The PDK used here is IHP SG13G2 with a modified .lib file: the timing, capacitance and power values were changed, while the .lef, .gds and wire RC files are unchanged. All results below are for the modified .lib, and differ from what the original PDK gives.

**config.mk**
```make
export PLATFORM = ihp-sg13g2
export DESIGN_NAME = sprite_line_scan
export DESIGN_NICKNAME = d
export VERILOG_FILES = /design/src/rtl/sprscan_pkg.sv /design/src/rtl/sprscan_fifo.sv /design/src/rtl/sprite_line_scan.sv
export SDC_FILE = /design/constraint.sdc
export NUM_CORES = 1
export LEC_CHECK = 0
export CORE_UTILIZATION = 30
export DETAILED_ROUTE_END_ITERATION = 8
export DONT_BUFFER_PORTS = 1
export GPL_ROUTABILITY_DRIVEN = 0
export LIB_FILES = /design/modified/sg13g2_stdcell_typ_1p20V_25C.lib
export SLEW_MARGIN = 5
export SYNTH_ARGS = -nofsm -noshare
export SYNTH_HDL_FRONTEND = slang
export SYNTH_SLANG_ARGS = --single-unit
```
**constraint.sdc**
```tcl
create_clock -name clk -period 2.15 [get_ports clk]
set_input_delay 0.215 -clock clk [delete_from_list [all_inputs] [get_ports clk]]
set_output_delay 0.215 -clock clk [all_outputs]
set_load 0.01 [all_outputs]
```
**src/rtl/sprscan_pkg.sv**
```systemverilog
// sprscan_pkg: shared constants, FIFO entry layout and scan FSM states
package sprscan_pkg;
  localparam int SPR_COUNT = 64;
  localparam int LINE_W = 320;
  typedef struct packed {
    logic [8:0] x;
    logic [9:0] idx;
    logic [3:0] row;
    logic [4:0] attr;
  } spr_entry_t;
  typedef enum logic [1:0] {IDLE, SCAN, DONE} state_t;
endpackage

```
**src/rtl/sprscan_fifo.sv**
```systemverilog
// sprscan_fifo: first-word-fall-through FIFO of sprite entries with synchronous flush
module sprscan_fifo
  import sprscan_pkg::*;
#(
  parameter int DEPTH = 4
) (
  input  logic       clk,
  input  logic       reset,
  input  logic       push,
  input  logic       pop,
  input  logic       flush,
  input  spr_entry_t din,
  output spr_entry_t dout,
  output logic       full,
  output logic       empty
);
  localparam int AW = $clog2(DEPTH);
  spr_entry_t mem [DEPTH];
  logic [AW-1:0] wr, rd;
  logic [AW:0] cnt;
  logic do_push, do_pop;
  assign empty = cnt == '0;
  assign full = cnt == (AW+1)'(DEPTH);
  assign do_pop = pop && !empty;
  assign do_push = push && (!full || do_pop);
  assign dout = mem[rd];
  always_ff @(posedge clk or negedge reset)
    if (!reset) begin
      wr <= '0;
      rd <= '0;
      cnt <= '0;
      for (int i = 0; i < DEPTH; i++) mem[i] <= '0;
    end else if (flush) begin
      wr <= '0;
      rd <= '0;
      cnt <= '0;
    end else begin
      if (do_push) mem[wr] <= din;
      wr <= wr + AW'(do_push);
      rd <= rd + AW'(do_pop);
      cnt <= cnt + (AW+1)'(do_push) - (AW+1)'(do_pop);
    end
endmodule

```
**src/rtl/sprite_line_scan.sv**
```systemverilog
// sprite_line_scan: per-line sprite evaluator feeding a FWFT FIFO; SPRSCAN_XCULL_EN culls sprites off-screen right
module sprite_line_scan
  import sprscan_pkg::*;
#(
  parameter int MAX_PER_LINE = 16,
  parameter int FIFO_DEPTH = 4
) (
  input  logic       clk,
  input  logic       reset,
  input  logic       line_start,
  input  logic [7:0] line_y,
  output logic [5:0] spr_sel,
  input  logic [8:0] spr_x,
  input  logic [7:0] spr_y,
  input  logic [9:0] spr_idx,
  input  logic       spr_priority,
  input  logic [1:0] spr_palette,
  input  logic       spr_h16,
  input  logic       spr_vflip,
  input  logic       spr_hflip,
  output logic       out_valid,
  input  logic       out_ready,
  output logic [8:0] out_x,
  output logic [9:0] out_idx,
  output logic [3:0] out_row,
  output logic [4:0] out_attr,
  output logic       busy,
  output logic       scan_done,
  output logic       overflow
);
  state_t state;
  logic [7:0] cur_y, dy;
  logic [6:0] count;
  logic [3:0] row;
  logic hit, off, room, full, empty, pop, push, resolved, flush;
  spr_entry_t din, head;
  assign dy = cur_y - spr_y;
  assign row = spr_vflip ? (spr_h16 ? 4'd15 : 4'd7) - dy[3:0] : dy[3:0];
`ifdef SPRSCAN_XCULL_EN
  assign off = spr_x >= 9'(LINE_W) && spr_x <= 9'd503;
`else
  assign off = 1'b0;
`endif
  assign hit = state == SCAN && !off && dy < (spr_h16 ? 8'd16 : 8'd8);
  assign room = count < 7'(MAX_PER_LINE);
  assign pop = !empty && out_ready;
  assign push = hit && room && !line_start && (!full || pop);
  assign resolved = state == SCAN && (!hit || !room || !full || pop);
  assign flush = line_start && state != IDLE;
  assign din = '{x: spr_x, idx: spr_idx, row: row, attr: {spr_priority, spr_palette, spr_hflip, spr_h16}};
  assign out_valid = !empty;
  assign out_x = head.x;
  assign out_idx = head.idx;
  assign out_row = head.row;
  assign out_attr = head.attr;
  assign busy = state == SCAN;
  sprscan_fifo #(.DEPTH(FIFO_DEPTH)) u_fifo (
    .clk(clk),
    .reset(reset),
    .push(push),
    .pop(pop),
    .flush(flush),
    .din(din),
    .dout(head),
    .full(full),
    .empty(empty)
  );
  always_ff @(posedge clk or negedge reset)
    if (!reset) begin
      state <= IDLE;
      cur_y <= '0;
      spr_sel <= '0;
      count <= '0;
      overflow <= 1'b0;
      scan_done <= 1'b0;
    end else if (line_start) begin
      state <= SCAN;
      cur_y <= line_y;
      spr_sel <= '0;
      count <= '0;
      overflow <= 1'b0;
      scan_done <= 1'b0;
    end else begin
      scan_done <= 1'b0;
      if (state == DONE) state <= IDLE;
      if (resolved) begin
        spr_sel <= spr_sel + 6'd1;
        count <= count + 7'(push);
        overflow <= overflow | (hit && !room);
        if (spr_sel == 6'(SPR_COUNT - 1)) begin
          state <= DONE;
          scan_done <= 1'b1;
        end
      end
    end
endmodule

```
**ihp-sg13g2_excerpts/config.mk**
```make
# Some lines of ihp-sg13g2/config.mk
# A value set with ?= is a default, which the design's own settings replace.
export DONT_USE_CELLS += \
sg13g2_lgcp_1 \
sg13g2_sighold \
sg13g2_slgcp_1 \
sg13g2_dfrbp_2
export CORE_MARGIN ?= 17.5
export PLACE_DENSITY ?= 0.65
export MIN_ROUTING_LAYER    ?= Metal2
export MAX_ROUTING_LAYER    ?= Metal5
```
**ihp-sg13g2_excerpts/tech.lef**
```lef
# Some lines of ihp-sg13g2/lef/sg13g2_tech.lef
LAYER Metal1
  TYPE ROUTING ;
  DIRECTION HORIZONTAL ;
  PITCH 0.42 ;
  WIDTH 0.16 ;
END Metal1
LAYER Metal2
  TYPE ROUTING ;
  DIRECTION VERTICAL ;
  PITCH 0.48 ;
  WIDTH 0.20 ;
END Metal2
LAYER Metal3
  TYPE ROUTING ;
  DIRECTION HORIZONTAL ;
  PITCH 0.42 ;
  WIDTH 0.20 ;
END Metal3
LAYER Metal4
  TYPE ROUTING ;
  DIRECTION VERTICAL ;
  PITCH 0.48 ;
  WIDTH 0.20 ;
END Metal4
LAYER Metal5
  TYPE ROUTING ;
  DIRECTION HORIZONTAL ;
  PITCH 0.42 ;
  WIDTH 0.20 ;
END Metal5
# Some lines of ihp-sg13g2/lef/sg13g2_stdcell.lef
SITE CoreSite
  CLASS CORE ;
  SIZE 0.48 BY 3.78 ;
END CoreSite
```
**ihp-sg13g2_excerpts/setRC.tcl**
```tcl
# Some lines of ihp-sg13g2/setRC.tcl
# kohm/um and pF/um, for estimates until the routed wires are extracted.
set_layer_rc -layer Metal2 -resistance 2.53519E-03 -capacitance 1.69121E-04
set_layer_rc -layer Metal3 -resistance 1.54329E-03 -capacitance 1.82832E-04
set_layer_rc -layer Metal4 -resistance 6.31424E-04 -capacitance 1.66454E-04
set_layer_rc -layer Metal5 -resistance 6.84051E-04 -capacitance 8.57431E-05
set_wire_rc -signal -resistance 2.07259E-03 -capacitance 1.73072E-04
set_wire_rc -clock -resistance 2.48603E-03 -capacitance 1.44812E-04
```
**ihp-sg13g2_excerpts/modified/cells.lib**
```liberty
/* modified .lib: these are not the original PDK's values */
/* Excerpt of the modified library that the flow read. Cells: for some kinds of gate, the type with
   the most instances after synthesis of the first run. It also covers part of the worst setup path
   after layout of the first run. Delay tables are given for some arcs of that path, cut to the rows
   and columns near its slews and loads. Where several tables fit an arc's edges, the slowest sets
   its delay; tables that set no delay on this path are left out. The other tables are samples, cut
   to their first index points. Other cells, attributes and tables are omitted. */
/* /design/modified/sg13g2_stdcell_typ_1p20V_25C.lib (modified) */
library (sg13g2_stdcell_typ_1p20V_25C) {
  delay_model : table_lookup;
  capacitive_load_unit (1,pf);
  leakage_power_unit : "1pW";
  time_unit : "1ns";
  voltage_unit : "1V";
  nom_voltage : 1.2;
  power_lut_template (POWER_7x7ds1) {
    variable_1 : input_transition_time;
    variable_2 : total_output_net_capacitance;
  }
  lu_table_template (TIMING_DELAY_7x7ds1) {
    variable_1 : input_net_transition;
    variable_2 : total_output_net_capacitance;
  }
  power_lut_template (passive_POWER_7x1ds1) {
    variable_1 : input_transition_time;
  }
  cell (sg13g2_a21oi_1) {
    area : 9.072;
    cell_leakage_power : 177.439;
    pin (Y) {
      direction : "output";
      function : "!((A1*A2)+B1)";
      timing () {
        related_pin : "A1";
        timing_sense : negative_unate;
        timing_type : combinational;
        cell_rise (TIMING_DELAY_7x7ds1) {
          index_1 ("0.0186, 0.0966, 0.174");
          index_2 ("0.001, 0.0234, 0.039");
          values ( \
            "0.0619215, 0.235888, 0.354732", \
            "0.0958951, 0.278734, 0.398137", \
            "0.114492, 0.314757, 0.435679" \
          );
        }
      }
    }
    pin (A1) {
      direction : "input";
      capacitance : 0.0022303;
      rise_capacitance : 0.00220958;
      fall_capacitance : 0.00225102;
    }
    pin (A2) {
      direction : "input";
      capacitance : 0.00225662;
      rise_capacitance : 0.00229091;
      fall_capacitance : 0.00222234;
    }
    pin (B1) {
      direction : "input";
      capacitance : 0.00212993;
      rise_capacitance : 0.00218211;
      fall_capacitance : 0.00207776;
    }
  }
  cell (sg13g2_and4_1) {
    area : 14.5152;
    cell_leakage_power : 343.314;
    pin (X) {
      direction : "output";
      function : "(A*B*C*D)";
      timing () {
        related_pin : "A";
        timing_sense : positive_unate;
        timing_type : combinational;
        cell_rise (TIMING_DELAY_7x7ds1) {
          index_1 ("0.0186, 0.0966, 0.174");
          index_2 ("0.001, 0.0234, 0.039");
          values ( \
            "0.119472, 0.206483, 0.254329", \
            "0.151053, 0.238784, 0.286545", \
            "0.176846, 0.26554, 0.313619" \
          );
        }
      }
    }
    pin (A) {
      direction : "input";
      capacitance : 0.00182472;
      rise_capacitance : 0.00181443;
      fall_capacitance : 0.00183502;
    }
    pin (B) {
      direction : "input";
      capacitance : 0.00192176;
      rise_capacitance : 0.0019483;
      fall_capacitance : 0.00189521;
    }
    pin (C) {
      direction : "input";
      capacitance : 0.00191822;
      rise_capacitance : 0.00195193;
      fall_capacitance : 0.00188451;
    }
    pin (D) {
      direction : "input";
      capacitance : 0.00192435;
      rise_capacitance : 0.00196532;
      fall_capacitance : 0.00188336;
    }
  }
  cell (sg13g2_buf_1) {
    area : 7.2576;
    cell_leakage_power : 123.555;
    pin (X) {
      direction : "output";
      function : "A";
      timing () {
        related_pin : "A";
        timing_sense : positive_unate;
        timing_type : combinational;
        cell_fall (TIMING_DELAY_7x7ds1) {
          index_1 ("0.174, 0.3294");
          index_2 ("0.001, 0.0234, 0.039");
          values ( \
            "0.124397, 0.192888, 0.234256", \
            "0.156615, 0.229615, 0.270871" \
          );
        }
      }
    }
    pin (A) {
      direction : "input";
      capacitance : 0.00185598;
      rise_capacitance : 0.00188004;
      fall_capacitance : 0.00183192;
    }
  }
  cell (sg13g2_dfrbpq_1) {
    area : 48.9888;
    cell_leakage_power : 627.935;
    pin (Q) {
      direction : "output";
      function : "IQ";
      timing () {
        related_pin : "CLK";
        timing_sense : non_unate;
        timing_type : rising_edge;
        cell_rise (TIMING_DELAY_7x7ds1) {
          index_1 ("0.0186, 0.0966");
          index_2 ("0.001, 0.0234");
          values ( \
            "0.24541, 0.347843", \
            "0.304396, 0.407732" \
          );
        }
      }
    }
    pin (CLK) {
      direction : "input";
      capacitance : 0.00318513;
      rise_capacitance : 0.00341475;
      fall_capacitance : 0.00291724;
      internal_power () {
        rise_power (passive_POWER_7x1ds1) {
          index_1 ("0.0186, 0.0966, 0.174");
          values ( \
            "0.0125934, 0.012153, 0.0121831" \
          );
        }
      }
    }
    pin (D) {
      direction : "input";
      capacitance : 0.00163256;
      rise_capacitance : 0.00162096;
      fall_capacitance : 0.00164418;
    }
    pin (RESET_B) {
      direction : "input";
      capacitance : 0.00584966;
      rise_capacitance : 0.00586108;
      fall_capacitance : 0.00584014;
    }
    ff (IQ,IQN) {
      clear : "RESET_B'";
      clocked_on : "CLK";
      next_state : "D";
    }
  }
  cell (sg13g2_inv_1) {
    area : 5.4432;
    cell_leakage_power : 131.677;
    pin (Y) {
      direction : "output";
      function : "!(A)";
      timing () {
        related_pin : "A";
        timing_sense : negative_unate;
        timing_type : combinational;
        cell_rise (TIMING_DELAY_7x7ds1) {
          index_1 ("0.0186, 0.0966, 0.174");
          index_2 ("0.001, 0.0234, 0.039");
          values ( \
            "0.0361939, 0.149419, 0.225521", \
            "0.0701068, 0.224187, 0.303322", \
            "0.0870484, 0.283413, 0.371777" \
          );
        }
      }
    }
    pin (A) {
      direction : "input";
      capacitance : 0.00215059;
      rise_capacitance : 0.0021894;
      fall_capacitance : 0.00211178;
    }
  }
  cell (sg13g2_mux2_1) {
    area : 18.144;
    cell_leakage_power : 386.752;
    pin (X) {
      direction : "output";
      function : "(!S*A0)+(S*A1)";
      timing () {
        related_pin : "S";
        timing_sense : negative_unate;
        timing_type : combinational;
        when : "(A0 * !A1)";
        cell_rise (TIMING_DELAY_7x7ds1) {
          index_1 ("0.0186, 0.0966, 0.174");
          index_2 ("0.001, 0.0234");
          values ( \
            "0.125963, 0.201436", \
            "0.162261, 0.237848", \
            "0.184835, 0.260393" \
          );
        }
      }
      internal_power () {
        related_pin : "S";
        rise_power (POWER_7x7ds1) {
          index_1 ("0.0186, 0.0966, 0.174");
          index_2 ("0.001, 0.0234");
          values ( \
            "0.010166, 0.0105923", \
            "0.0100637, 0.0104683", \
            "0.0100287, 0.0103541" \
          );
        }
      }
    }
    pin (A0) {
      direction : "input";
      capacitance : 0.0025303;
      rise_capacitance : 0.00256894;
      fall_capacitance : 0.00249165;
    }
    pin (A1) {
      direction : "input";
      capacitance : 0.002625;
      rise_capacitance : 0.00266348;
      fall_capacitance : 0.00258651;
    }
    pin (S) {
      direction : "input";
      capacitance : 0.00459578;
      rise_capacitance : 0.0046379;
      fall_capacitance : 0.00455367;
    }
  }
  cell (sg13g2_nand2_1) {
    area : 7.2576;
    cell_leakage_power : 160.054;
    pin (Y) {
      direction : "output";
      function : "!(A*B)";
    }
    pin (A) {
      direction : "input";
      capacitance : 0.00222217;
      rise_capacitance : 0.00225428;
      fall_capacitance : 0.00219005;
    }
    pin (B) {
      direction : "input";
      capacitance : 0.00229315;
      rise_capacitance : 0.00238394;
      fall_capacitance : 0.00220235;
    }
  }
  cell (sg13g2_nand3_1) {
    area : 9.072;
    pin (Y) {
      direction : "output";
      function : "!(A*B*C)";
      timing () {
        related_pin : "B";
        timing_sense : negative_unate;
        timing_type : combinational;
        cell_fall (TIMING_DELAY_7x7ds1) {
          index_1 ("0.0186, 0.0966");
          index_2 ("0.001, 0.0234, 0.039");
          values ( \
            "0.093834, 0.332012, 0.495693", \
            "0.13957, 0.392594, 0.557102" \
          );
        }
      }
    }
    pin (A) {
      direction : "input";
      capacitance : 0.00221742;
      rise_capacitance : 0.00224512;
      fall_capacitance : 0.00218973;
    }
    pin (B) {
      direction : "input";
      capacitance : 0.00231731;
      rise_capacitance : 0.00239848;
      fall_capacitance : 0.00223613;
    }
    pin (C) {
      direction : "input";
      capacitance : 0.00229396;
      rise_capacitance : 0.00238719;
      fall_capacitance : 0.00220073;
    }
  }
  cell (sg13g2_nor2_1) {
    area : 7.2576;
    cell_leakage_power : 165.847;
    pin (Y) {
      direction : "output";
      function : "!(A+B)";
      internal_power () {
        related_pin : "B";
        rise_power (POWER_7x7ds1) {
          index_1 ("0.0186, 0.0966");
          index_2 ("0.001, 0.0234, 0.039");
          values ( \
            "0.00229732, 0.00272701, 0.00272959", \
            "0.00221153, 0.00246651, 0.00250304" \
          );
        }
      }
    }
    pin (A) {
      direction : "input";
      capacitance : 0.00328393;
      rise_capacitance : 0.00325315;
      fall_capacitance : 0.00331471;
    }
    pin (B) {
      direction : "input";
      capacitance : 0.00315258;
      rise_capacitance : 0.00323219;
      fall_capacitance : 0.00307297;
    }
  }
  cell (sg13g2_nor4_2) {
    area : 21.7728;
    pin (Y) {
      direction : "output";
      function : "!(A+B+C+D)";
      timing () {
        related_pin : "C";
        timing_sense : negative_unate;
        timing_type : combinational;
        cell_rise (TIMING_DELAY_7x7ds1) {
          index_1 ("0.0186, 0.0966");
          index_2 ("0.001, 0.0468");
          values ( \
            "0.157362, 0.63039", \
            "0.198084, 0.675322" \
          );
        }
      }
    }
    pin (A) {
      direction : "input";
      capacitance : 0.00621959;
      rise_capacitance : 0.00614774;
      fall_capacitance : 0.00629143;
    }
    pin (B) {
      direction : "input";
      capacitance : 0.00617453;
      rise_capacitance : 0.00615579;
      fall_capacitance : 0.00619326;
    }
    pin (C) {
      direction : "input";
      capacitance : 0.00612582;
      rise_capacitance : 0.00615616;
      fall_capacitance : 0.00609549;
    }
    pin (D) {
      direction : "input";
      capacitance : 0.00597669;
      rise_capacitance : 0.00617617;
      fall_capacitance : 0.0057772;
    }
  }
  cell (sg13g2_o21ai_1) {
    area : 9.072;
    cell_leakage_power : 295.071;
    pin (Y) {
      direction : "output";
      function : "!((A1+A2)*B1)";
      timing () {
        related_pin : "A2";
        timing_sense : negative_unate;
        timing_type : combinational;
        cell_rise (TIMING_DELAY_7x7ds1) {
          index_1 ("0.0186, 0.0966, 0.174");
          index_2 ("0.001, 0.0234");
          values ( \
            "0.0596535, 0.220691", \
            "0.0896553, 0.257032", \
            "0.110713, 0.292531" \
          );
        }
      }
    }
    pin (A1) {
      direction : "input";
      capacitance : 0.00286582;
      rise_capacitance : 0.00294455;
      fall_capacitance : 0.00278708;
    }
    pin (A2) {
      direction : "input";
      capacitance : 0.00283951;
      rise_capacitance : 0.00299841;
      fall_capacitance : 0.00268061;
    }
    pin (B1) {
      direction : "input";
      capacitance : 0.00272819;
      rise_capacitance : 0.00280468;
      fall_capacitance : 0.00265169;
    }
  }
  cell (sg13g2_or4_1) {
    area : 14.5152;
    cell_leakage_power : 214.709;
    pin (X) {
      direction : "output";
      function : "(A+B+C+D)";
      timing () {
        related_pin : "A";
        timing_sense : positive_unate;
        timing_type : combinational;
        cell_rise (TIMING_DELAY_7x7ds1) {
          index_1 ("0.0186, 0.0966, 0.174");
          index_2 ("0.001, 0.0234, 0.039");
          values ( \
            "0.0803845, 0.163257, 0.215837", \
            "0.13165, 0.21434, 0.266938", \
            "0.167075, 0.251235, 0.303642" \
          );
        }
      }
    }
    pin (A) {
      direction : "input";
      capacitance : 0.00245846;
      rise_capacitance : 0.00247097;
      fall_capacitance : 0.00244595;
    }
    pin (B) {
      direction : "input";
      capacitance : 0.00237229;
      rise_capacitance : 0.00240564;
      fall_capacitance : 0.00233896;
    }
    pin (C) {
      direction : "input";
      capacitance : 0.00234117;
      rise_capacitance : 0.0023896;
      fall_capacitance : 0.00229275;
    }
    pin (D) {
      direction : "input";
      capacitance : 0.00226318;
      rise_capacitance : 0.00236224;
      fall_capacitance : 0.00216411;
    }
  }
  cell (sg13g2_xnor2_1) {
    area : 14.5152;
    cell_leakage_power : 426.54;
    pin (Y) {
      direction : "output";
      function : "!(A^B)";
      timing () {
        related_pin : "A";
        timing_sense : non_unate;
        timing_type : combinational;
        cell_rise (TIMING_DELAY_7x7ds1) {
          index_1 ("0.0186, 0.0966, 0.174");
          index_2 ("0.001, 0.0234");
          values ( \
            "0.0614676, 0.210649", \
            "0.0925897, 0.246999", \
            "0.111923, 0.278395" \
          );
        }
      }
    }
    pin (A) {
      direction : "input";
      capacitance : 0.00494718;
      rise_capacitance : 0.00497638;
      fall_capacitance : 0.00491797;
    }
    pin (B) {
      direction : "input";
      capacitance : 0.00447771;
      rise_capacitance : 0.00449646;
      fall_capacitance : 0.00445897;
    }
  }
}
```
# results with the modified .lib
* Use of the excerpt's cells after synthesis of the first run
Cells by type:
- dfrbpq_1 | number 144, area of all instances 7054.4 µm²
- mux2_1 | number 111, area of all instances 2014.0 µm²
- nor2_1 | number 32, area of all instances 232.2 µm²
- o21ai_1 | number 18, area of all instances 163.3 µm²
- nand2_1 | number 17, area of all instances 123.4 µm²
- a21oi_1 | number 15, area of all instances 136.1 µm²
- buf_1 | number 15, area of all instances 108.9 µm²
- inv_1 | number 13, area of all instances 70.8 µm²
- xnor2_1 | number 12, area of all instances 174.2 µm²
- nor4_2 | number 4, area of all instances 87.1 µm²
- nand3_1 | number 3, area of all instances 27.2 µm²
- or4_1 | number 2, area of all instances 29.0 µm²
- and4_1 | number 1, area of all instances 14.5 µm²
- types not in the excerpt (24) | number 107, area of all instances 2095.6 µm²
- all cells | number 494, area of all instances 12330.6 µm²

* Worst setup path after layout of the first run, arc by arc
With extracted wires. A load is pins plus wire; the timer also models wire resistance, so a delay can differ from the table's value at that load.
Launch: path type register -> register, clock arrival at the launching flip-flop 0.4132 ns
Arcs:
- dfrbpq_1 | timing arc CLK -> Q, edges rise -> rise, input wire delay 0.0000 ns, input slew 0.0307 ns, fanout 2, output load 0.0111 pF, cell delay 0.3009 ns, output arrival 0.7140 ns
- xnor2_1 | timing arc A -> Y, edges rise -> rise, input wire delay 0.0001 ns, input slew 0.0853 ns, fanout 2, output load 0.0110 pF, cell delay 0.1568 ns, output arrival 0.8709 ns
- mux2_1 | timing arc S -> X, edges rise -> fall, input wire delay 0.0002 ns, input slew 0.1349 ns, fanout 1, output load 0.0035 pF, cell delay 0.2070 ns, output arrival 1.0781 ns
- o21ai_1 | timing arc A2 -> Y, edges fall -> rise, input wire delay 0.0000 ns, input slew 0.0414 ns, fanout 2, output load 0.0120 pF, cell delay 0.1484 ns, output arrival 1.2265 ns
- nand4_1 | timing arc A -> Y, edges rise -> fall, input wire delay 0.0002 ns, input slew 0.1524 ns, fanout 1, output load 0.0047 pF, cell delay 0.2270 ns, output arrival 1.4537 ns
- buf_1 | timing arc A -> X, edges fall -> fall, input wire delay 0.0000 ns, input slew 0.1860 ns, fanout 1, output load 0.0083 pF, cell delay 0.1492 ns, output arrival 1.6030 ns
- nor4_2 | timing arc C -> Y, edges fall -> rise, input wire delay 0.0001 ns, input slew 0.0464 ns, fanout 2, output load 0.0070 pF, cell delay 0.2345 ns, output arrival 1.8376 ns
- buf_1 | timing arc A -> X, edges rise -> rise, input wire delay 0.0001 ns, input slew 0.2072 ns, fanout 1, output load 0.0044 pF, cell delay 0.1419 ns, output arrival 1.9796 ns
- nand3_1 | timing arc B -> Y, edges rise -> fall, input wire delay 0.0000 ns, input slew 0.0410 ns, fanout 1, output load 0.0042 pF, cell delay 0.1411 ns, output arrival 2.1208 ns
- buf_2 | timing arc A -> X, edges fall -> fall, input wire delay 0.0000 ns, input slew 0.1522 ns, fanout 2, output load 0.0181 pF, cell delay 0.1632 ns, output arrival 2.2840 ns
- buf_4 | timing arc A -> X, edges fall -> fall, input wire delay 0.0005 ns, input slew 0.0512 ns, fanout 5, output load 0.0380 pF, cell delay 0.1223 ns, output arrival 2.4068 ns
- buf_4 | timing arc A -> X, edges fall -> fall, input wire delay 0.0007 ns, input slew 0.0508 ns, fanout 4, output load 0.0258 pF, cell delay 0.1122 ns, output arrival 2.5197 ns
- mux2_1 | timing arc S -> X, edges fall -> rise, input wire delay 0.0000 ns, input slew 0.0403 ns, fanout 1, output load 0.0034 pF, cell delay 0.1442 ns, output arrival 2.6640 ns
End of the path: arrival 2.6640 ns, data required time 2.3743 ns, path slack -0.2897 ns

# results with the modified .lib
==> impl_metrics.toml, run 1 <==
[logic_synthesis]
synth_area_leader_cell = "dfrbpq_1"
syn_inst = 494
synth.avg_cell_area_um2 = 25.0
synth_top_cell_area_share = 0.572
synth_compound_area_frac = 0.0331
ys_seq_area_frac = 0.572
synth_cell_types = 37
synth.top_cells.by_area = "dfrbpq_1 (57%), mux2_1 (16%), mux4_1 (8.7%)"
ys_ff_latch = 144
synth.most_common_cell = "dfrbpq_1"
muxShareOfSynthArea = 0.250
yosysWarningCount = 1
synthSimpleGateAreaFrac = 0.0737
synth_common_cells = "dfrbpq_1 (144), mux2_1 (111), nor2_1 (32), mux4_1 (28), o21ai_1 (18)"
synth_area_um2 = 12300
syn_nets = 539
synth_xor_area_frac = 0.0283
synth_ff_type = "dfrbpq_1"
synth_comb_area_leader = "multiplexers"

[worst_setup_path]
required_ns = 2.37
reg2reg_depth = 12
r2r_end = "u_fifo.mem[27]"
critPathMaxStageDelay_ns = 0.30
crit_slowest_cell = "dfrbpq_1"
critPathBufInv = 5
timing_worst_setup_path_type = "flip-flop to flip-flop"
path_cells = "xnor2_1 -> mux2_1 -> o21ai_1 -> nand4_1 -> buf_1 -> nor4_2 -> buf_1 -> nand3_1 -> buf_2 -> buf_4 -> buf_4 -> mux2_1"
path_delay_family = "buffers and inverters"
startpoint = "cur_y[7]"
critPathArrivalTime_ns = 2.66
reg2reg_slack_ns = -0.29
r2r-start = "cur_y[7]"
worst-path-stages = 12
cp-endpoint = "u_fifo.mem[27]"
cp-end-kind = "flip-flop"
cp_max_fo = 5
worst_setup_path_start_kind = "flip-flop"

[sta]
finalSetupViolations = 132
slew_violations = 0
period_needed_ns = 2.44
fin_tns_setup_ns = -27.23
hold_viol_final = 15
fin_crit_sh = 1.13
tightest_slew_ns = 0.579
finalWorstSetupSlack_ns = -0.290
skew_ns = 0.00822
rsz0062_at_grt = "true"
fanout_violations = 1
relSlewSlack = 0.769
fmax_mhz = 410
hold_slack_ns = -0.129

[placement]
dp_slack_ns = -0.364
dp.final_hpwl_um = 15400
place_area_um2 = 12600
portBuffers = 0

[floorplan]
ios = 83
fp.dieArea_um2 = 56500
core_area_um2 = 40500
die_height_um = 238
start_util = 0.305
nWellTaps = 0
num_rows = 53
die_w_um = 238

[job]
cap_violations = 0

[grt]
grt_pass1_vias = 4830
grt_pass1_wl_um = 35900
grt_max_degree = 145
grt_use_total = 0.0546
antenna_found_initial = 0
grt_overflow = 0

[outcome]
outcome = "finished, violations left"
violations = "negative hold slack, max-fanout violations, negative setup slack"

[cells_and_area]
final_net_count = 700
multiInputGateArea_um2 = 4890
utilization = 0.399
fill_cells = 2300
fin_area_um2 = 16200
diodes = 0
seq_area_um2 = 7060
drive_gt1_frac = 0.247
syn2layout_area_growth_pct = 31.0

[route]
wire_per_inst_um = 34.3
routed_wl_um = 23000
via_per_inst = 6.46
detail_route.iter0.violations = 137
wl_metal2_um = 12600
wl_metal4_um = 69
wl_metal3_um = 10300
postRouteAntennaNets = 0
dr_total_vias = 4323
first_pass_iters = 5
highest_layer = "Metal5"
remaining_drc_errors = 0

[power]
power_leakage_uw = 3.00
peakVddDrop_mv = 6.95
powerDensity_nw_per_um2 = 554

[clock_tree]
cts_hold_buf = 39
cts.sinks = 144
clk_latency_ns = 0.42
cts_buffer_depth = 3
clkTransAtPathRegs_ns = 0.03
root_buffer = "buf_8"
cts_tree = "built"
cts_buffers = 49
htree_levels = 5

[hold_path]
min_path_type = "input port to flip-flop"
-- timing repair --
item	in CTS	in global routing
pin swaps	14	13
endpoints found under the hold margin	121	15
endpoints found under the setup margin	131	135
setup buffers	12	5
gates resized for setup	103	32
-- worst min path at each step --
stage / start / end / cells after the start
finish: line_start / spr_sel[2] / 1
global route: line_start / spr_sel[2] / 1
CTS: line_start / spr_sel[2] / 1
detailed placement: line_start / state[1] / 1
global placement: line_start / state[1] / 1
floorplan: line_y[1] / cur_y[1] / 2
-- stage by stage --
stage                     hold slack, ns  instances  power, µW
after floorplan                    0.362        494       5460
after global placement             0.309        552       5620
after detailed placement           0.317        552       5650
after CTS                         -0.132        668       8970
after global routing              -0.149        669       9220
final                             -0.129        669       8940
-- routing by layer --
metal   vias to the layer above  GRT usage
Metal2                     2046      0.134
Metal5                        -          0
Metal1                     2254          -
Metal4                        2          0
Metal3                       21     0.0891
-- logic make-up (layout without fill, tap and decap cells) --
family / count (synthesis) / count (layout)
AO/OA/AOI/OAI: 41 / 41
XOR/XNOR: 24 / 24
buffers and inverters: 48 / 223
flip-flops: 144 / 144
multiplexers: 139 / 139
AND/OR/NAND/NOR: 98 / 98
-- flip-flops by register name, indices dropped and copies added, names as in the netlist --
name,flops
u_fifo.mem,112
cur_y,8
count,7
spr_sel,6
u_fifo.cnt,3
state,2
u_fifo.rd,2
u_fifo.wr,2
overflow,1
scan_done,1
-- layout make-up --
cell class / count / area share
sequential: 144 / 0.437
multi-input combinational: 302 / 0.303
timing repair buffer: 144 / 0.147
clock buffer: 65 / 0.108
inverter: 14 / 0.00595
-- power by group --
| part | switching, µW | total, µW | internal [µW] |
|---|---|---|---|
| clock | 966 | 3240 | 2270 |
| combinational | 333 | 907 | 574 |
| sequential | 125 | 4800 | 4670 |
-- layout by cell type, fill, tap and decap left out, types with 16 or more instances in the layout --
| cell type | netlist | final |
|---|---|---|
| buf_4 | 2 | 19 |
| mux2_1 | 111 | 111 |
| dfrbpq_1 | 144 | 139 |
| buf_16 | 0 | 29 |
| mux4_1 | 28 | 28 |
| nor2_2 | 2 | 18 |
| buf_1 | 15 | 55 |
| nand2_1 | 17 | 16 |
| dlygate4sd3_1 | 0 | 39 |
| o21ai_1 | 18 | 18 |
| nor2_1 | 32 | 16 |
| buf_8 | 11 | 60 |
No activity file was read; power rests on OpenSTA's default activity.
==> run 2: changes to the inputs <==
Settings changed: ABC_AREA set to 1.
# results with the modified .lib
==> run 2 against run 1 <==
The run still ends with negative hold slack, max-fanout violations, negative setup slack unresolved. Non-clock buffer count is 7 higher. Clock power about the same. Synthesized cell count up 56%. Sequential power rose by 5.4%. Clock skew is 0.0038 ns lower. Register-to-register slack gained 0.03 ns. Die area is 1.2% higher. Sequential share of layout area down 1.4 points. Flip-flop and latch count stayed put. Hold slack better by 0.11 ns. Critical path type unchanged. Critical endpoint is now u_fifo.mem[7]. Largest power group unchanged.
==> impl_metrics.toml, run 2 <==
[outcome]
outcome = "finished, violations left"
violations = "negative hold slack, max-fanout violations, negative setup slack"

[cells_and_area]
layout_commonest_cell = "dfrbpq_1"
largest_registers = "u_fifo.mem: 112 flops, cur_y: 8 flops, count: 7 flops"
diodes = 0
finalNonFillerCells = 935
syn2layout_area_growth_pct = 33.4
utilization = 0.409
mostFrequentLayoutCells = "dfrbpq_1 (143), o21ai_1 (141), nand2_2 (102)"
final_net_count = 966
largest_register_ffs = 112
drive_gt1_frac = 0.273
top_register = "u_fifo.mem"

[placement]
dp_slack_ns = -0.260
portBuffers = 0
dp.final_hpwl_um = 17100
post-place-cells = 843

[route]
detail_route.iter0.violations = 223
routed_wl_um = 26000
remaining_drc_errors = 0
first_pass_iters = 4
dr_total_vias = 5701
wire_per_inst_um = 27.8
postRouteAntennaNets = 0
via_per_inst = 6.10

[logic_synthesis]
synth.avg_cell_area_um2 = 16.3
synth_cell_types = 27
ys_seq_area_frac = 0.564
synth_area_leader_cell = "dfrbpq_1"
ys_ff_latch = 144
synth.most_common_cell = "nand2_1"
synth_ff_type = "dfrbpq_1"
synth_top_cell_area_share = 0.564
synth_area_um2 = 12500
yosysWarningCount = 1
syn_nets = 814
synth_common_cells = "nand2_1 (193), dfrbpq_1 (144), o21ai_1 (141), a21oi_1 (75), inv_1 (57)"
syn_inst = 769
synth.top_cells.by_area = "dfrbpq_1 (56%), nand2_1 (11%), o21ai_1 (10%)"

[floorplan]
die_height_um = 239
ios = 83
start_util = 0.307
die_w_um = 239
fp.dieArea_um2 = 57200
num_rows = 53
nWellTaps = 0
core_area_um2 = 40800

[sta]
slew_violations = 0
skew_ns = 0.00442
fin_crit_sh = 1.12
finalWorstSetupSlack_ns = -0.258
relSlewSlack = 0.879
rsz0062_at_grt = "true"
hold_viol_final = 4
finalSetupViolations = 113
fmax_mhz = 415
fanout_violations = 1
period_needed_ns = 2.41
tightest_slew_ns = 0.303
hold_slack_ns = -0.0153

[worst_setup_path]
crit_slowest_cell = "dfrbpq_2"
critPathBufInv = 4
required_ns = 2.35
reg2reg_slack_ns = -0.26
path_cells = "inv_8 -> nor2_2 -> inv_2 -> nand2_2 -> o21ai_1 -> a21oi_1 -> o21ai_1 -> and4_1 -> nand2_2 -> nor2_2 -> nand2_2 -> buf_8 -> buf_16 -> nand2_2 -> o21ai_1"
reg2reg_depth = 15
critPathMaxStageDelay_ns = 0.31
cp-end-kind = "flip-flop"
critPathArrivalTime_ns = 2.61
timing_worst_setup_path_type = "flip-flop to flip-flop"
r2r_end = "u_fifo.mem[7]"
cp-endpoint = "u_fifo.mem[7]"
cp_max_fo = 7
crit_top_cell = "nand2_2"
worst-path-stages = 15
worst_setup_path_start_kind = "flip-flop"
r2r-start = "cur_y[2]"
path_delay_family = "simple AND/OR/NAND/NOR gates"
startpoint = "cur_y[2]"

[power]
power_leakage_uw = 2.96
internal_power_uw = 7760
p_sw_frac = 0.195
power_frac_clock = 0.335
post-layout-total-power_uw = 9650
combPwrFrac = 0.141
seqPwrFrac = 0.524
powerDensity_nw_per_um2 = 578
switching_power_uw = 1880
peakVddDrop_mv = 8.76

[clock_tree]
clk_latency_ns = 0.41
clkTransAtPathRegs_ns = 0.03
cts_tree = "built"
root_buffer = "buf_8"
cts.sinks = 144
htree_levels = 5
cts_buffers = 49
cts_buffer_depth = 3

[grt]
grt_use_total = 0.0577
grt_max_degree = 145
grt_pass1_vias = 5807
antenna_found_initial = 0
grt_overflow = 0
grt_pass1_wl_um = 38600

[job]
cap_violations = 0

[hold_path]
min_path_type = "input port to async pin"
==> run 2: changes by cell type after synthesis, sizes merged, moves of 16 or more <==
cell / before / now
buf: 34 / 50
o21ai: 18 / 141
mux2: 111 / 2
mux4: 28 / 0
nand2: 17 / 197
a21oi: 18 / 77
inv: 14 / 62
a22oi: 1 / 29
==> run 2: timing repair <==
action / CTS / global route
hold endpoints to repair: 14 / 0
setup buffers: 18 / 4
resized for setup: 146 / 94
endpoints found under the setup margin: 125 / 149
hold buffers: 9 / 0
pin swaps: 9 / 14
==> run 2: worst min-delay path by stage <==
stage	depth (start not counted)	end	start
after floorplan	2	cur_y[0]	line_y[0]
after global placement	1	count[4]	line_start
after detailed placement	1	overflow	line_start
after CTS	2	u_fifo.mem[52]	spr_x[5]
after global routing	2	u_fifo.mem[103]	spr_x[0]
final	0	cur_y[0]	reset
==> run 2: power by group through the flow <==
stage,sequential [µW],combinational (µW),clock (µW)
5_1_grt,5090,1540,3380
3_3_place_gp,5060,1210,0
4_1_cts,5040,1330,3250
3_5_place_dp,5070,1240,0
2_1_floorplan,5020,836,0
6_report,5060,1360,3230
==> run 2: layer usage <==
layer	GRT usage	wire length [µm]	up-vias
Metal1	-	-	2991
Metal2	0.140	14200	2622
Metal3	0.0955	11400	86
Metal4	0	352	2
Metal5	0	26	-
==> run 2: per-stage QoR <==
| step | cell area (µm²) | setup TNS [ns] |
|---|---|---|
| final | 16700 | -22.45 |
| after floorplan | 12600 | -0.336 |
| after CTS | 15900 | -13.79 |
| after global routing | 16700 | -47.85 |
| after detailed placement | 12900 | -21.74 |
| after global placement | 12900 | -12.47 |
==> run 2: kinds of logic (layout without fill, tap and decap cells) <==
kind of cell,count (synthesis),count (layout),synth area share
flops,144,144,0.564
buf+inv,112,278,0.0786
mux,2,2,0.00290
compound gates,247,247,0.184
xor+xnor,13,13,0.0151
simple gates,251,251,0.155
==> run 2: final cells by class <==
class	count	area [µm²]
repair buffers	151	2670
flip-flops and latches	144	7060
multi-input cells	513	4850
inverters	62	381
clock buffers	65	1740
fillers	2371	24100
==> run 3: changes to the inputs <==
Settings changed: CORE_ASPECT_RATIO set to 0.9.
# results with the modified .lib
==> run 3 against run 2 <==
The run still ends with negative hold slack, max-fanout violations, negative setup slack unresolved. Global-route usage about the same. Core utilization down 0.80 points. Maximum frequency is 0.26% lower. Sequential power about the same. First-iteration DRC count increased by 9.0%. Flip-flop and latch count unchanged. Die area hardly changed. Critical path depth rose by 1. Clock-buffer cell count unchanged. Cell count increased by 0.43%.
==> impl_metrics.toml, run 3 (synthesis gave the netlist of run 2 again) <==
[clock_tree]
cts_buffers = 49
root_buffer = "buf_8"
clkTransAtPathRegs_ns = 0.03
cts_buffer_depth = 3
htree_levels = 5
cts_tree = "built"
clk_latency_ns = 0.41
cts.sinks = 144

[cells_and_area]
utilization = 0.401
seq_area_um2 = 7060
final_net_count = 970
syn2layout_area_growth_pct = 30.1
diodes = 0
finalNonFillerCells = 939
drive_gt1_frac = 0.261
mostFrequentLayoutCells = "o21ai_1 (141), dfrbpq_1 (141), nand2_1 (105)"
largest_register_ffs = 112
fill_cells = 2438
top_register = "u_fifo.mem"
multiInputGateArea_um2 = 4830
largest_registers = "u_fifo.mem: 112 flops, cur_y: 8 flops, count: 7 flops"

[floorplan]
num_rows = 50
fp.dieArea_um2 = 57200
core_area_um2 = 40600
start_util = 0.308
ios = 83
nWellTaps = 0
die_w_um = 250
die_height_um = 229

[sta]
fanout_violations = 1
finalSetupViolations = 114
slew_violations = 0
period_needed_ns = 2.41
rsz0062_at_grt = "true"
hold_viol_final = 5
fin_crit_sh = 1.12
fmax_mhz = 414
hold_slack_ns = -0.0192
tightest_slew_ns = 0.364
relSlewSlack = 0.855
finalWorstSetupSlack_ns = -0.265
skew_ns = 0.00669

[route]
routed_wl_um = 26000
first_pass_iters = 5
remaining_drc_errors = 0
detail_route.iter0.violations = 243
dr_total_vias = 5724
wire_per_inst_um = 27.7
via_per_inst = 6.10
postRouteAntennaNets = 0

[worst_setup_path]
critPathBufInv = 5
cp-end-kind = "flip-flop"
crit_top_cell = "nand2_2"
critPathArrivalTime_ns = 2.63
path_cells = "inv_8 -> nor2_2 -> inv_2 -> nand2_2 -> o21ai_1 -> xnor2_1 -> a21oi_2 -> and4_1 -> nand2_2 -> nor2_2 -> nand2_2 -> buf_2 -> buf_16 -> buf_16 -> nand2_2 -> o21ai_1"
cp-endpoint = "u_fifo.mem[65]"
r2r_end = "u_fifo.mem[65]"
required_ns = 2.36
reg2reg_slack_ns = -0.26
path_delay_family = "simple AND/OR/NAND/NOR gates"
cp_max_fo = 8
timing_worst_setup_path_type = "flip-flop to flip-flop"
r2r-start = "cur_y[2]"
worst_setup_path_start_kind = "flip-flop"
worst-path-stages = 16
critPathMaxStageDelay_ns = 0.32
reg2reg_depth = 16
startpoint = "cur_y[2]"
crit_slowest_cell = "dfrbpq_2"

[hold_path]
min_path_type = "input port to async pin"

[power]
powerDensity_nw_per_um2 = 592
power_leakage_uw = 2.95
peakVddDrop_mv = 8.68

[placement]
dp.final_hpwl_um = 16900
portBuffers = 0
post-place-cells = 839
dp_slack_ns = -0.232

[grt]
grt_max_degree = 145
grt_use_total = 0.0578
grt_overflow = 0
top_usage_layer = "Metal2"
globalRoutemetal3Util = 0.102
metal2_usage = 0.131
grt_pass1_vias = 5903
use_metal4 = 0.0000762
antenna_found_initial = 0
grt_pass1_wl_um = 38700

[outcome]
violations = "negative hold slack, max-fanout violations, negative setup slack"
outcome = "finished, violations left"

[job]
cap_violations = 0
[run 3: layout make-up]
class | instances | share of cell area
clock buffer | 65 | 0.107
inverter | 62 | 0.0233
multi-input combinational | 513 | 0.297
sequential | 144 | 0.434
timing repair buffer | 155 | 0.139
[run 3: worst min-delay path by stage]
stage | depth (start not counted) | slack (ns) | startpoint | to
after floorplan | 2 | 0.36 | line_y[0] | cur_y[0]
after global placement | 1 | 0.31 | line_start | overflow
after detailed placement | 1 | 0.31 | line_start | overflow
after CTS | 2 | 0.02 | line_start | spr_sel[5]
after global routing | 0 | 0.04 | reset | cur_y[1]
final | 0 | -0.02 | reset | cur_y[1]
[run 3: where the power goes]
part	switching, µW	internal (µW)	total, µW
registers	186	4890	5070
clock network	979	2270	3250
logic	741	558	1300
total	1910	7720	9630
[run 3: stage by stage]
stage	TNS [ns]	power, µW	instance area [µm²]	hold slack (ns)
final	-22.33	9630	16300	-0.0192
after global routing	-47.48	9970	16300	0.0394
after CTS	-13.73	9610	15500	0.0151
after detailed placement	-16.43	6270	12900	0.314
after global placement	-13.00	6240	12900	0.314
after floorplan	-0.336	5860	12600	0.362
[run 3: worst reg2reg max path: stages (launching register included)]
cell	delay (ns)
dfrbpq_2	0.32
inv_8	0.06
nor2_2	0.09
inv_2	0.08
nand2_2	0.08
o21ai_1	0.13
xnor2_1	0.15
a21oi_2	0.10
and4_1	0.19
nand2_2	0.17
nor2_2	0.21
nand2_2	0.17
buf_2	0.14
buf_16	0.11
buf_16	0.10
nand2_2	0.06
o21ai_1	0.06
[run 3: timing repair]
item                                    in CTS  in global routing
pin swaps                                    5                 15
endpoints found under the setup margin     126                144
gates resized for setup                     99                106
hold buffers                                 9                  0
setup buffers                               22                 19
endpoints found under the hold margin       14                  0
[run 3: layer usage]
layer   up-vias  part of all wire  routed length, µm
Metal5        -            0.0015                 38
Metal4        2             0.013                326
Metal3       58              0.47              12200
Metal2     2670              0.52              13400
Metal1     2994                 -                  -
